File: config.mk
export PLATFORM = asap7
export DESIGN_NAME = player_move_ctrl
export DESIGN_NICKNAME = d
export VERILOG_FILES = /design/src/rtl/player_move_ctrl.sv
export SDC_FILE = /design/constraint.sdc
export NUM_CORES = 1
export LEC_CHECK = 0
export BUFFER_PORTS_ARGS = -buffer_cell BUFx2_ASAP7_75t_R
export CORE_MARGIN = 0.75
export CORE_UTILIZATION = 50
export CORNER = TC
export DETAILED_ROUTE_END_ITERATION = 8
export PLACE_DENSITY = 0.82
export SLEW_MARGIN = 10
export SYNTH_ARGS = -nofsm -noshare
export SYNTH_HDL_FRONTEND = slang
export SYNTH_SLANG_ARGS = --single-unit
File: constraint.sdc
# times in ps, capacitances in fF
create_clock -name clk -period 360 [get_ports clk]
set_input_delay 36 -clock clk [delete_from_list [all_inputs] [get_ports clk]]
set_output_delay 36 -clock clk [all_outputs]
set_load 2 [all_outputs]
File: src/rtl/player_move_ctrl.sv
// Player movement sequencer: key edges -> collision query -> draw handshake -> exit/map advance.
// Optional build macro MOVE_REPEAT_EN adds held-key auto-repeat every REPEAT_TICKS cycles.
module player_move_ctrl #(
  parameter logic [4:0]  START_X      = 5'd0,
  parameter logic [4:0]  START_Y      = 5'd8,
  parameter logic [4:0]  EXIT_X       = 5'd14,
  parameter logic [4:0]  EXIT_Y       = 5'd13,
  parameter logic [1:0]  LAST_MAP     = 2'd3,
  parameter logic [23:0] REPEAT_TICKS = 24'd5_000_000
) (
  input  logic       clk,
  input  logic       resetn,
  input  logic       key_up,
  input  logic       key_down,
  input  logic       key_left,
  input  logic       key_right,
  input  logic [4:0] cd_new_x,
  input  logic [4:0] cd_new_y,
  output logic [4:0] cd_cur_x,
  output logic [4:0] cd_cur_y,
  output logic [2:0] cd_move,
  output logic [1:0] cd_map,
  output logic [4:0] pos_x,
  output logic [4:0] pos_y,
  output logic [1:0] map_sel,
  output logic [4:0] old_x,
  output logic [4:0] old_y,
  output logic       draw_req,
  input  logic       draw_ack,
  output logic       level_done,
  output logic       game_done,
  output logic       busy
);

  typedef enum logic [2:0] {
    S_IDLE, S_ISSUE, S_SAMPLE, S_DRAW, S_CHECK, S_LEVEL, S_DONE
  } state_t;

  localparam logic [2:0] MV_NONE  = 3'b000;
  localparam logic [2:0] MV_UP    = 3'b001;
  localparam logic [2:0] MV_LEFT  = 3'b010;
  localparam logic [2:0] MV_DOWN  = 3'b011;
  localparam logic [2:0] MV_RIGHT = 3'b100;

  state_t     r_state;
  logic [3:0] r_key;
  logic [2:0] r_dir;
  logic [4:0] r_pos_x, r_pos_y, r_old_x, r_old_y;
  logic [1:0] r_map;
  logic       r_draw_req, r_level_done, r_game_done, r_busy;

  logic [3:0] w_keys, w_rise;
  logic [2:0] w_edge_dir, w_req;
  logic       w_at_exit;

  assign w_keys    = {key_up, key_down, key_left, key_right};
  assign w_rise    = w_keys & ~r_key;
  assign w_at_exit = (r_pos_x == EXIT_X) && (r_pos_y == EXIT_Y);

  always_comb begin
    w_edge_dir = MV_NONE;
    if (w_rise[3])      w_edge_dir = MV_UP;
    else if (w_rise[2]) w_edge_dir = MV_DOWN;
    else if (w_rise[1]) w_edge_dir = MV_LEFT;
    else if (w_rise[0]) w_edge_dir = MV_RIGHT;
  end

`ifdef MOVE_REPEAT_EN
  logic [23:0] r_rep_cnt;
  logic [2:0]  r_rep_dir;
  logic        w_held, w_rep_fire;

  always_comb begin
    w_held = 1'b0;
    case (r_rep_dir)
      MV_UP:    w_held = key_up;
      MV_DOWN:  w_held = key_down;
      MV_LEFT:  w_held = key_left;
      MV_RIGHT: w_held = key_right;
      default:  w_held = 1'b0;
    endcase
  end

  assign w_rep_fire = (r_state == S_IDLE) && w_held && (r_rep_cnt == 24'd0)
                      && (w_rise == 4'b0000);
  assign w_req      = (w_edge_dir != MV_NONE) ? w_edge_dir
                    : (w_rep_fire ? r_rep_dir : MV_NONE);

  // Down-counter only advances in IDLE; terminal count re-issues the held direction.
  always_ff @(posedge clk or negedge resetn) begin
    if (!resetn) begin
      r_rep_cnt <= REPEAT_TICKS - 24'd1;
      r_rep_dir <= MV_NONE;
    end else if (!w_held) begin
      r_rep_cnt <= REPEAT_TICKS - 24'd1;
      if (r_state == S_IDLE && w_edge_dir != MV_NONE) r_rep_dir <= w_edge_dir;
    end else if (r_state == S_IDLE) begin
      if (w_rise != 4'b0000) begin
        r_rep_cnt <= REPEAT_TICKS - 24'd1;
        r_rep_dir <= w_edge_dir;
      end else if (r_rep_cnt == 24'd0) begin
        r_rep_cnt <= REPEAT_TICKS - 24'd1;
      end else begin
        r_rep_cnt <= r_rep_cnt - 24'd1;
      end
    end
  end
`else
  assign w_req = w_edge_dir;

  // Edge-only build: the repeat interval has no hardware behind it.
  if (REPEAT_TICKS == 24'd0) begin : g_no_repeat
  end
`endif

  always_ff @(posedge clk or negedge resetn) begin
    if (!resetn) begin
      r_state      <= S_IDLE;
      r_key        <= 4'b0000;
      r_dir        <= MV_NONE;
      r_pos_x      <= START_X;
      r_pos_y      <= START_Y;
      r_old_x      <= START_X;
      r_old_y      <= START_Y;
      r_map        <= 2'd0;
      r_draw_req   <= 1'b0;
      r_level_done <= 1'b0;
      r_game_done  <= 1'b0;
      r_busy       <= 1'b0;
    end else begin
      r_key        <= w_keys;
      r_level_done <= 1'b0;
      case (r_state)
        S_IDLE: begin
          if (w_req != MV_NONE) begin
            r_dir   <= w_req;
            r_busy  <= 1'b1;
            r_state <= S_ISSUE;
          end
        end
        S_ISSUE: r_state <= S_SAMPLE;
        // Detector output is valid here because cd_move is still driven.
        S_SAMPLE: begin
          r_dir <= MV_NONE;
          if (cd_new_x == r_pos_x && cd_new_y == r_pos_y) begin
            r_busy  <= 1'b0;
            r_state <= S_IDLE;
          end else begin
            r_old_x    <= r_pos_x;
            r_old_y    <= r_pos_y;
            r_pos_x    <= cd_new_x;
            r_pos_y    <= cd_new_y;
            r_draw_req <= 1'b1;
            r_state    <= S_DRAW;
          end
        end
        S_DRAW: begin
          if (draw_ack) begin
            r_draw_req <= 1'b0;
            r_state    <= S_CHECK;
          end
        end
        S_CHECK: begin
          if (w_at_exit && r_map == LAST_MAP) begin
            r_game_done <= 1'b1;
            r_state     <= S_DONE;
          end else if (w_at_exit) begin
            r_state <= S_LEVEL;
          end else begin
            r_busy  <= 1'b0;
            r_state <= S_IDLE;
          end
        end
        S_LEVEL: begin
          r_map        <= r_map + 2'd1;
          r_pos_x      <= START_X;
          r_pos_y      <= START_Y;
          r_old_x      <= EXIT_X;
          r_old_y      <= EXIT_Y;
          r_level_done <= 1'b1;
          r_draw_req   <= 1'b1;
          r_state      <= S_DRAW;
        end
        S_DONE:  r_state <= S_DONE;
        default: begin
          r_busy  <= 1'b0;
          r_state <= S_IDLE;
        end
      endcase
    end
  end

  assign cd_move    = r_dir;
  assign cd_cur_x   = r_pos_x;
  assign cd_cur_y   = r_pos_y;
  assign cd_map     = r_map;
  assign pos_x      = r_pos_x;
  assign pos_y      = r_pos_y;
  assign map_sel    = r_map;
  assign old_x      = r_old_x;
  assign old_y      = r_old_y;
  assign draw_req   = r_draw_req;
  assign level_done = r_level_done;
  assign game_done  = r_game_done;
  assign busy       = r_busy;

endmodule

-- After elaboration in Yosys (flattened, before gate mapping)
Index checks and enable logic that the tools add are counted.
- $add $sub $neg: 1
- equality and inequality tests: 17
- mux-type cells: 29
- bitwise gates (word level): 3
- reductions and logical operators: 15
- operators with widths (operator ; count):
    one-hot mux 5 bit (2 select lines) ; 4
    2-to-1 mux 3 bit ; 9
    one-hot mux 3 bit (7 select lines) ; 1
    2-to-1 mux 5 bit ; 4
    inequality test 2 bit, second input constant ; 6
    == test 5 x 4 -> 1 bit, second input constant ; 2
    == test 5 bit ; 2
    == test 3 bit, second input constant ; 3
    AND reduction 2 bit ; 4
    2-to-1 mux 1 bit ; 7
    == test 3 x 2 -> 1 bit, second input constant ; 2
    one-hot mux 3 bit (2 select lines) ; 1
    nonzero test 3 bit ; 2
    AND reduction 5 bit ; 1
    bitwise AND 4 bit ; 1
    inverter 4 bit ; 1
    one-hot mux 1 bit (4 select lines) ; 1
    nonzero test 2 bit ; 2
    OR reduction 4 bit ; 1
    == test 3 x 1 -> 1 bit, second input constant ; 1
    logical AND 1 bit ; 3
    zero test 3 bit ; 1
    one-hot mux 1 bit (3 select lines) ; 1
    AND reduction 3 bit ; 1
    other kinds (4) ; 4
- bits in registers: 36
- output and inout bits: 41

-- Logic depth before layout (Yosys ltp)
Gate-level depths: netlist of run 1.
- depth after elaboration: 9
- depth in mapped cells: 7

-- Worst setup path before layout of run 1
Ideal clock, no wire load.
- path type: register to register
- start point: register r_pos_x[2] (netlist: cd_cur_x[2])
- end point: register r_pos_x[3] (netlist: cd_cur_x[3])
- arrival: 261.4 ps
- required time: 341.2 ps
- slack: 79.8 ps
- cell stages (with the launch flop): 8
- clock period less this slack: 280.2 ps
- path through: DFFASRHQNx1 > XOR2x2 > AND4x1 > AND4x1 > OR3x2 > BUFx6f > AND3x1 > AO21x2
- longest elaborated chain between the ends: 4
- RTL lines (element ; RTL line ; text):
    start, declared ; 48 ; logic [4:0] r_pos_x, r_pos_y, r_old_x, r_old_y;
    start signal, assigned ; 151 ; r_pos_x <= cd_new_x;
    == test 5 bit ; 145 ; if (cd_new_x == r_pos_x && cd_new_y == r_pos_y) begin
    logical AND 1 bit ; 145 ;
    inequality test 2 bit (no line) ; -- ;
    AND reduction 2 bit (no line) ; -- ;
No other way between the ends.
A chain may end at the register's enable or synchronous reset.

-- Worst setup path after layout of run 1
- start point: register r_pos_x[1] (netlist: cd_cur_x[1])
- end point: register r_pos_x[0] (netlist: cd_cur_x[0])
Same word-level chain as after synthesis.

==> results of run 1 <==
## per-stage QoR
stage | utilization [%] | cells | setup WS, ps | cell area, sq um | total power [W]
after floorplan | - | 224 | 79.81 | 28.91 | 0.0005442
after global placement | 62.28 | 319 | 49.32 | 33.34 | 0.0006107
after detailed placement | 62.28 | 319 | 45.28 | 33.34 | 0.0006152
after CTS | 64.38 | 333 | 40.28 | 34.47 | 0.0006806
after global routing | 64.79 | 336 | 30.66 | 34.69 | 0.0007043
final | 64.79 | 336 | 38.57 | 34.69 | 0.0006786
## final cells by class
class,instances,area [sq um]
multi-input cells,98,10.54
well taps,54,1.575
fillers,293,18.85
clock buffers,8,0.6853
tie cells,36,1.575
flip-flops and latches,36,13.65
repair buffers,69,5.074
inverters,35,1.589
## critical path: stages, from the launching register on
cell	delay, ps
DFFASRHQNx1	80
XOR2x2	41
AND4x1	30
AND4x1	35
NOR3x1	40
BUFx3	45
AO21x1	27
OA21x2	17
## repair_timing
item                       in CTS  in global routing
hold endpoints to repair        5                  3
setup endpoints to repair       0                  0
hold buffers                    6                  3
## registers in the layout, indices dropped and copies added (netlist names)
name / count
draw_req: 1
busy: 1
cd_cur_x: 5
game_done: 1
r_state: 3
cd_cur_y: 5
level_done: 1
old_y: 5
r_key: 4
cd_map: 2
old_x: 5
cd_move: 3
## worst paths after layout
| check | from | endpoint |
|---|---|---|
| setup / recovery | cd_cur_x[1] | cd_cur_x[0] |
| hold / removal | key_up | r_key[3] |
| setup reg to reg | cd_cur_x[1] | cd_cur_x[0] |
| hold reg to reg | game_done | game_done |
| max in group asynchronous | resetn | cd_cur_y[3] |
| min in group asynchronous | resetn | old_x[4] |
## power by group through the flow
stage                     combinational (W)  clock [W]  sequential, W
after global routing               0.000403  0.0000693       0.000232
final                              0.000385  0.0000652       0.000228
after CTS                          0.000386  0.0000666       0.000228
after detailed placement           0.000383          0       0.000233
after floorplan                    0.000317          0       0.000227
after global placement             0.000380          0       0.000231
## routing by layer
| layer | up-vias | global-route usage (%) |
|---|---|---|
| M7 | - | 0 |
| M1 | 754 | - |
| M6 | 0 | 0 |
| M3 | 138 | 16.03 |
| M5 | 0 | 4.107 |
| M4 | 49 | 2.965 |
| M2 | 1080 | 17.19 |
## synthesized netlist by cell type (all sizes together) (4+ instances only)
master and number:
AND4 5, DFFASRHQN 36, AOI21 6, XOR2 10, OR3 7, BUF 19, OA21 5, AO22 4
AND3 21, NAND2 8, AO21 14, INV 35
## cell families (layout without fill, tap and decap cells)
kind of cell	count (synthesis)	after routing	share of synthesized area [%]
and+or+nand+nor	48	48	16.08
AOI/OAI and AO/OA	38	38	15.34
DFF	36	36	49.84
other	1	36	0.1597
xor gates and xnor gates	12	12	7.082
buffers and inverters	54	112	11.50
==> results.py, run 1 <==
metrics = {
    "outcome": {
        "status": "finished clean",
    },
    "detailed_routing": {
        "first_pass_iters": 2,
        "wl_m4_um": 48,
        "vias": 2021,
        "m3_length_um": 253,
        "drc": 0,
        "vias_per_cell": 6.015,
        "routed_wl_um": 508,
        "highest_layer": "M5",
        "ant_nets": 0,
        "drt_iter0_drc": 47,
        "m2_length_um": 175,
        "wl_per_cell_um": 1.512,
    },
    "timing": {
        "finalMaxSlewViolations": 0,
        "setup_violations": 0,
        "fin_skew_ps": 5.077,
        "fin_crit_ps": 321.4,
        "worstMarginPinSlew_ps": 163.6,
        "fin_crit_sh_pct": 89.29,
        "grt_setup_unrepaired": "false",
        "finalSetupTns_ps": 0,
        "clock.fmax_ghz": 3.111,
        "holdWs_ps": 2.981,
        "slew_headroom_pct": 48.88,
        "hold_viol": 0,
    },
    "cells_and_area": {
        "mostFrequentLayoutCell": "BUFx2",
        "layout-drive-gt1-share_pct": 39.01,
        "area_growth_pct": 26.68,
        "final_nets": 298,
        "final_cell_mix": "BUFx2, DFFASRHQNx1, TIEHIx1",
        "antennaDiodeCount": 0,
    },
    "cts": {
        "cts_sinks": 36,
        "cts_buffer_depth": 2,
        "cts-resized-gates": 0,
        "clk_pin_slew_ps": 32,
        "post-cts-setup-buffers": 0,
        "cts_root_buf": "BUFx2",
        "cts_buffers": 5,
        "cts_tree": "done",
        "clk_latency_ps": 52,
        "ctsHtreeMaxLevel": 2,
    },
    "die": {
        "start_util_pct": 51.14,
        "fp.dieH_um": 8.900,
        "die-area_sq_um": 79.21,
        "row_count": 27,
        "ios": 58,
        "core_sq_um": 53.54,
        "fp.dieW_um": 8.900,
    },
    "yosys": {
        "synthCells": 189,
        "yosysSeqAreaShare_pct": 49.84,
        "yosys.area.top_type_share_pct": 49.84,
        "avgSynthCellArea_sq_um": 0.1449,
        "synth_seq_cells": 36,
        "ys.flop_type": "DFFASRHQNx1",
        "async_reset_ff_share_pct": 100.0,
        "synth_area_leaders": "DFFASRHQNx1, AND3x1, XOR2x2",
        "synth_cell_types": 30,
        "ys_warn_count": 1,
        "netlist_area_sq_um": 27.38,
        "yosysTopAreaCell": "DFFASRHQNx1",
    },
    "global_route": {
        "grt_pass1_wl_um": 806,
        "grt_pass1_vias": 1880,
        "grt_max_degree": 37,
        "grt_usage_pct": 8.188,
        "overflow": 0,
    },
    "worst_setup_path": {
        "start_kind": "flip-flop",
        "crit_required_ps": 408,
        "end_kind": "flip-flop",
        "rr_worst_depth": 7,
        "crit_arrival_ps": 370,
        "r2r_slack_ps": 39,
        "crit_path_max_fanout": 13,
        "critical_path_class": "flip-flop to flip-flop",
    },
    "min_path": {
        "min_path_type": "input port to flip-flop",
        "worstHoldPathCells": 2,
    },
    "pwr": {
        "seq_power_share_pct": 33.7,
        "switchingPower_w": 0.0002734,
        "comb_power_share_pct": 56.7,
        "p_per_area_nw_per_um2": 19560,
        "clockPowerShare_pct": 9.6,
        "p_sw_share_pct": 40.29,
        "p_int_w": 0.0004052,
        "cellLeakagePower_nw": 21.74,
        "vdd_drop_max_mv": 3.645,
    },
    "run": {
        "maxCapViolations": 0,
    },
    "place": {
        "port_buffers": 57,
        "hpwl_um": 380.7,
        "gp_congestion": 0.4989,
    },
}
No activity file was read; power rests on OpenSTA's default activity.
==> inputs of run 2 (changes only) <==
--- a/config.mk
+++ b/config.mk
@@ -6,6 +6,7 @@
 export NUM_CORES = 1
 export LEC_CHECK = 0
 export BUFFER_PORTS_ARGS = -buffer_cell BUFx2_ASAP7_75t_R
+export CORE_ASPECT_RATIO = 0.75
 export CORE_MARGIN = 0.75
 export CORE_UTILIZATION = 50
 export CORNER = TC
==> results.py, run 2 (synthesis results as in run 1) <==
metrics = {
    "place": {
        "dp_cells": 311,
        "gp_congestion": 0.5354,
        "port_buffers": 57,
        "hpwl_um": 378.8,
        "pre_cts_ws_ps": 52.91,
    },
    "worst_setup_path": {
        "end_kind": "flip-flop",
        "crit_arrival_ps": 363,
        "critical_path_class": "flip-flop to flip-flop",
        "crit_path_max_fanout": 16,
        "crit_required_ps": 407,
        "start_kind": "flip-flop",
    },
    "cells_and_area": {
        "mostFrequentLayoutCell": "BUFx2",
        "area_growth_pct": 26.36,
        "antennaDiodeCount": 0,
        "final_nets": 300,
        "fillCellCount": 312,
        "fin_cells": 330,
        "layout-drive-gt1-share_pct": 39.44,
        "final_cell_mix": "BUFx2, DFFASRHQNx1, TIEHIx1",
    },
    "detailed_routing": {
        "drt_iter0_drc": 46,
        "drc": 0,
        "vias_per_cell": 6.100,
        "vias": 2013,
        "wl_per_cell_um": 1.570,
        "routed_wl_um": 518,
        "ant_nets": 0,
        "first_pass_iters": 2,
    },
    "cts": {
        "ctsHtreeMaxLevel": 2,
        "clk_latency_ps": 52,
        "post-cts-setup-buffers": 0,
        "clk_pin_slew_ps": 33,
        "cts_sinks": 36,
        "cts_buffers": 5,
        "cts_buffer_depth": 2,
        "cts_tree": "done",
        "cts_root_buf": "BUFx2",
    },
    "die": {
        "row_count": 23,
        "start_util_pct": 51.68,
        "die-area_sq_um": 79.43,
        "fp.dieW_um": 10.04,
        "fp.dieH_um": 7.908,
        "core_sq_um": 52.98,
        "ios": 58,
    },
    "timing": {
        "worstMarginPinSlew_ps": 158.1,
        "finalMaxSlewViolations": 0,
        "slew_headroom_pct": 50.60,
        "fin_skew_ps": 5.173,
        "finalSetupTns_ps": 0,
        "holdWs_ps": 3.703,
        "setup_ws_ps": 44.28,
        "hold_viol": 0,
        "setup_violations": 0,
        "grt_setup_unrepaired": "false",
        "fin_crit_ps": 315.7,
        "fin_crit_sh_pct": 87.70,
        "clock.fmax_ghz": 3.167,
    },
    "pwr": {
        "vdd_drop_max_mv": 7.614,
        "p_per_area_nw_per_um2": 19650,
        "cellLeakagePower_nw": 21.87,
    },
    "global_route": {
        "grt_usage_pct": 8.362,
        "grtUsagem2_pct": 19.32,
        "use_m4_pct": 3.055,
        "use_m3_pct": 15.13,
        "overflow": 0,
        "grt_max_degree": 37,
        "busiest_layer": "M2",
        "grt_pass1_vias": 1894,
        "grt_pass1_wl_um": 813,
    },
    "min_path": {
        "min_path_type": "input port to flip-flop",
    },
    "run": {
        "maxCapViolations": 0,
    },
    "outcome": {
        "status": "finished clean",
    },
}
[run 2: per-layer routing]
layer / wire length, um / vias up / share of wire (%)
M1: - / 758 / -
M2: 190 / 1078 / 37
M3: 228 / 136 / 44
M4: 61 / 41 / 12
M5: 38 / 0 / 7.3
M6: 0 / 0 / 0
M7: 0 / - / 0
[run 2: path summary, 6_finish.rpt]
check | startpoint | to | slack (ps) | depth (start not counted)
setup reg to reg | cd_cur_x[1] | cd_cur_y[1] | 44 | 7
hold reg to reg | game_done | game_done | 54 | 1
hold / removal | cd_new_x[1] | cd_cur_x[1] | 4 | 2
setup / recovery | cd_cur_x[1] | cd_cur_y[1] | 44 | 7
max in group asynchronous | resetn | old_y[3] | 278 | 1
min in group asynchronous | resetn | draw_req | 9 | 1
[run 2: final cells by class]
| class | count | area, sq um | share of cell area, % |
|---|---|---|---|
| Tie cell | 36 | 1.575 | 4.551 |
| Sequential cell | 36 | 13.65 | 39.44 |
| Multi-Input combinational cell | 98 | 10.54 | 30.47 |
| Inverter | 35 | 1.589 | 4.593 |
| Timing Repair Buffer | 71 | 5.220 | 15.09 |
| Tap cell | 46 | 1.341 | 3.877 |
| Clock buffer | 8 | 0.6853 | 1.981 |
[run 2: critical path, cell delays in order, from the launching register on]
cell,delay [ps]
DFFASRHQNx1,80
XOR2x2,41
AND4x1,30
AND4x1,35
NOR3x1,32
BUFx3,42
AO21x1,29
OA21x2,17
[run 2: timing repair]
item,4_1_cts,5_1_grt
hold endpoints to repair,5,3
resized for setup,0,0
hold buffers,8,3
[run 2: power by group]
part	switching, W	internal [W]
Sequential	0.0000442	0.000184
Clock	0.0000372	0.0000288
Combinational	0.000193	0.000192
Total	0.000274	0.000405
[run 2: through the flow]
stage               utilization, %  total power (W)  instance area, sq um
floorplan                        -        0.0005442                 28.91
global placement             62.49        0.0006111                 33.11
CTS                          64.89        0.0006816                 34.38
global route                 65.30        0.0007068                 34.60
detailed placement           62.49        0.0006160                 33.11
finish                       65.30        0.0006799                 34.60
==> inputs of run 3 (changes only) <==
--- a/config.mk
+++ b/config.mk
@@ -8,10 +8,11 @@
 export BUFFER_PORTS_ARGS = -buffer_cell BUFx2_ASAP7_75t_R
 export CORE_ASPECT_RATIO = 0.75
 export CORE_MARGIN = 0.75
-export CORE_UTILIZATION = 50
+export CORE_UTILIZATION = 45
 export CORNER = TC
 export DETAILED_ROUTE_END_ITERATION = 8
-export PLACE_DENSITY = 0.82
+export MAX_ROUTING_LAYER = M5
+export PLACE_DENSITY = 0.76
 export SLEW_MARGIN = 10
 export SYNTH_ARGS = -nofsm -noshare
 export SYNTH_HDL_FRONTEND = slang
==> results.py, run 3 (synthesis results as in run 1) <==
metrics = {
    "cells_and_area": {
        "seq_area_sq_um": 13.65,
        "antennaDiodeCount": 0,
        "final_cell_mix": "BUFx2, DFFASRHQNx1, TIEHIx1",
        "area_growth_pct": 29.07,
        "multi_input_area_sq_um": 10.54,
        "final_nets": 308,
        "fillCellCount": 346,
        "mostFrequentLayoutCell": "BUFx2",
        "layout-drive-gt1-share_pct": 41.10,
    },
    "timing": {
        "fin_skew_ps": 6.541,
        "grt_setup_unrepaired": "false",
        "setup_violations": 0,
        "finalSetupTns_ps": 0,
        "fin_crit_ps": 317.4,
        "setup_ws_ps": 42.56,
        "hold_viol": 0,
        "fin_crit_sh_pct": 88.18,
        "slew_headroom_pct": 50.54,
        "clock.fmax_ghz": 3.150,
        "worstMarginPinSlew_ps": 158.3,
        "finalMaxSlewViolations": 0,
    },
    "worst_setup_path": {
        "crit_arrival_ps": 367,
        "end_kind": "flip-flop",
        "start_kind": "flip-flop",
        "crit_path_max_fanout": 14,
        "crit_required_ps": 409,
        "critical_path_class": "flip-flop to flip-flop",
    },
    "detailed_routing": {
        "first_pass_iters": 4,
        "wl_m4_um": 55,
        "m2_length_um": 209,
        "drc": 0,
        "wl_per_cell_um": 1.532,
        "drt_iter0_drc": 15,
        "vias_per_cell": 6.009,
        "vias": 2043,
        "ant_nets": 0,
        "m3_length_um": 231,
        "routed_wl_um": 521,
    },
    "cts": {
        "cts_sinks": 36,
        "cts_root_buf": "BUFx2",
        "ctsHtreeMaxLevel": 2,
        "cts_buffers": 5,
        "cts-resized-gates": 0,
        "clk_pin_slew_ps": 40,
        "cts_tree": "done",
        "cts_buffer_depth": 2,
        "clk_latency_ps": 55,
    },
    "pwr": {
        "p_per_area_nw_per_um2": 19420,
        "vdd_drop_max_mv": 4.630,
        "cellLeakagePower_nw": 22.66,
    },
    "min_path": {
        "min_path_type": "input port to async pin",
    },
    "die": {
        "core_sq_um": 58.09,
        "die-area_sq_um": 86.74,
        "fp.dieW_um": 10.51,
        "ios": 58,
        "row_count": 24,
        "fp.dieH_um": 8.255,
        "start_util_pct": 47.14,
    },
    "global_route": {
        "grt_pass1_wl_um": 872,
        "grt_usage_pct": 10.20,
        "overflow": 0,
        "grt_pass1_vias": 1915,
        "grt_max_degree": 37,
    },
    "place": {
        "port_buffers": 57,
        "pre_cts_ws_ps": 51.92,
        "gp_congestion": 0.6522,
        "hpwl_um": 392.4,
    },
    "run": {
        "maxCapViolations": 0,
    },
    "outcome": {
        "status": "finished clean",
    },
}
## run 3: cell types whose count changed in the layout (fill, tap and decap cells not counted), sizes merged
cell  delta
BUF      +6
INV      +2
## run 3: worst paths after layout
kind	endpoint	cells after the start	startpoint	slack, ps
min	r_key[0]	1	resetn	7
max	cd_cur_y[1]	7	cd_cur_x[1]	43
max in group asynchronous	cd_cur_y[3]	1	resetn	281
min in group clk	r_state[1]	3	draw_ack	8
min reg2reg	game_done	1	game_done	55
max reg2reg	cd_cur_y[1]	7	cd_cur_x[1]	43
## run 3: repair_timing
item                      CTS  global route
setup buffers               0             0
hold buffers               13             6
hold endpoints to repair    9             6
## run 3: power breakdown
part / internal [W] / total [W] / switching [W]
sequential: 0.000184 / 0.000229 / 0.0000444
combinational: 0.000195 / 0.000387 / 0.000192
clock: 0.0000282 / 0.0000705 / 0.0000422
## run 3: layer usage
layer | global-route usage [%] | vias to the layer above | share of wire [%]
M7 | - | - | 0
M6 | - | 0 | 0
M4 | 2.806 | 33 | 11
M5 | 2.851 | 0 | 4.6
M2 | 18.82 | 1099 | 40
M3 | 14.15 | 137 | 44
M1 | - | 774 | -
## run 3: layout make-up
type,instances,area share [%]
Timing Repair Buffer,79,16.58
Tie cell,36,4.455
Clock buffer,6,1.609
Inverter,35,4.497
Clock inverter,2,0.4538
Tap cell,48,3.960
Sequential cell,36,38.61
Multi-Input combinational cell,98,29.83
## run 3: critical path: stages, from the launching register on
cell	delay [ps]
DFFASRHQNx1	81
XOR2x2	41
AND4x1	30
AND4x1	36
NOR3x1	42
BUFx6f	37
AO21x1	25
OA21x2	17
## run 3: metrics by stage
step	power (W)	cell area, sq um	hold slack (ps)	utilization (%)	std cells
after detailed placement	0.0006182	33.23	42.82	57.20	313
after CTS	0.0006887	34.90	0.06802	60.09	334
after global routing	0.0007164	35.34	3.930	60.84	340
after floorplan	0.0005442	28.91	9.332	-	224
after global placement	0.0006154	33.23	42.75	57.20	313
final	0.0006863	35.34	7.028	60.84	340
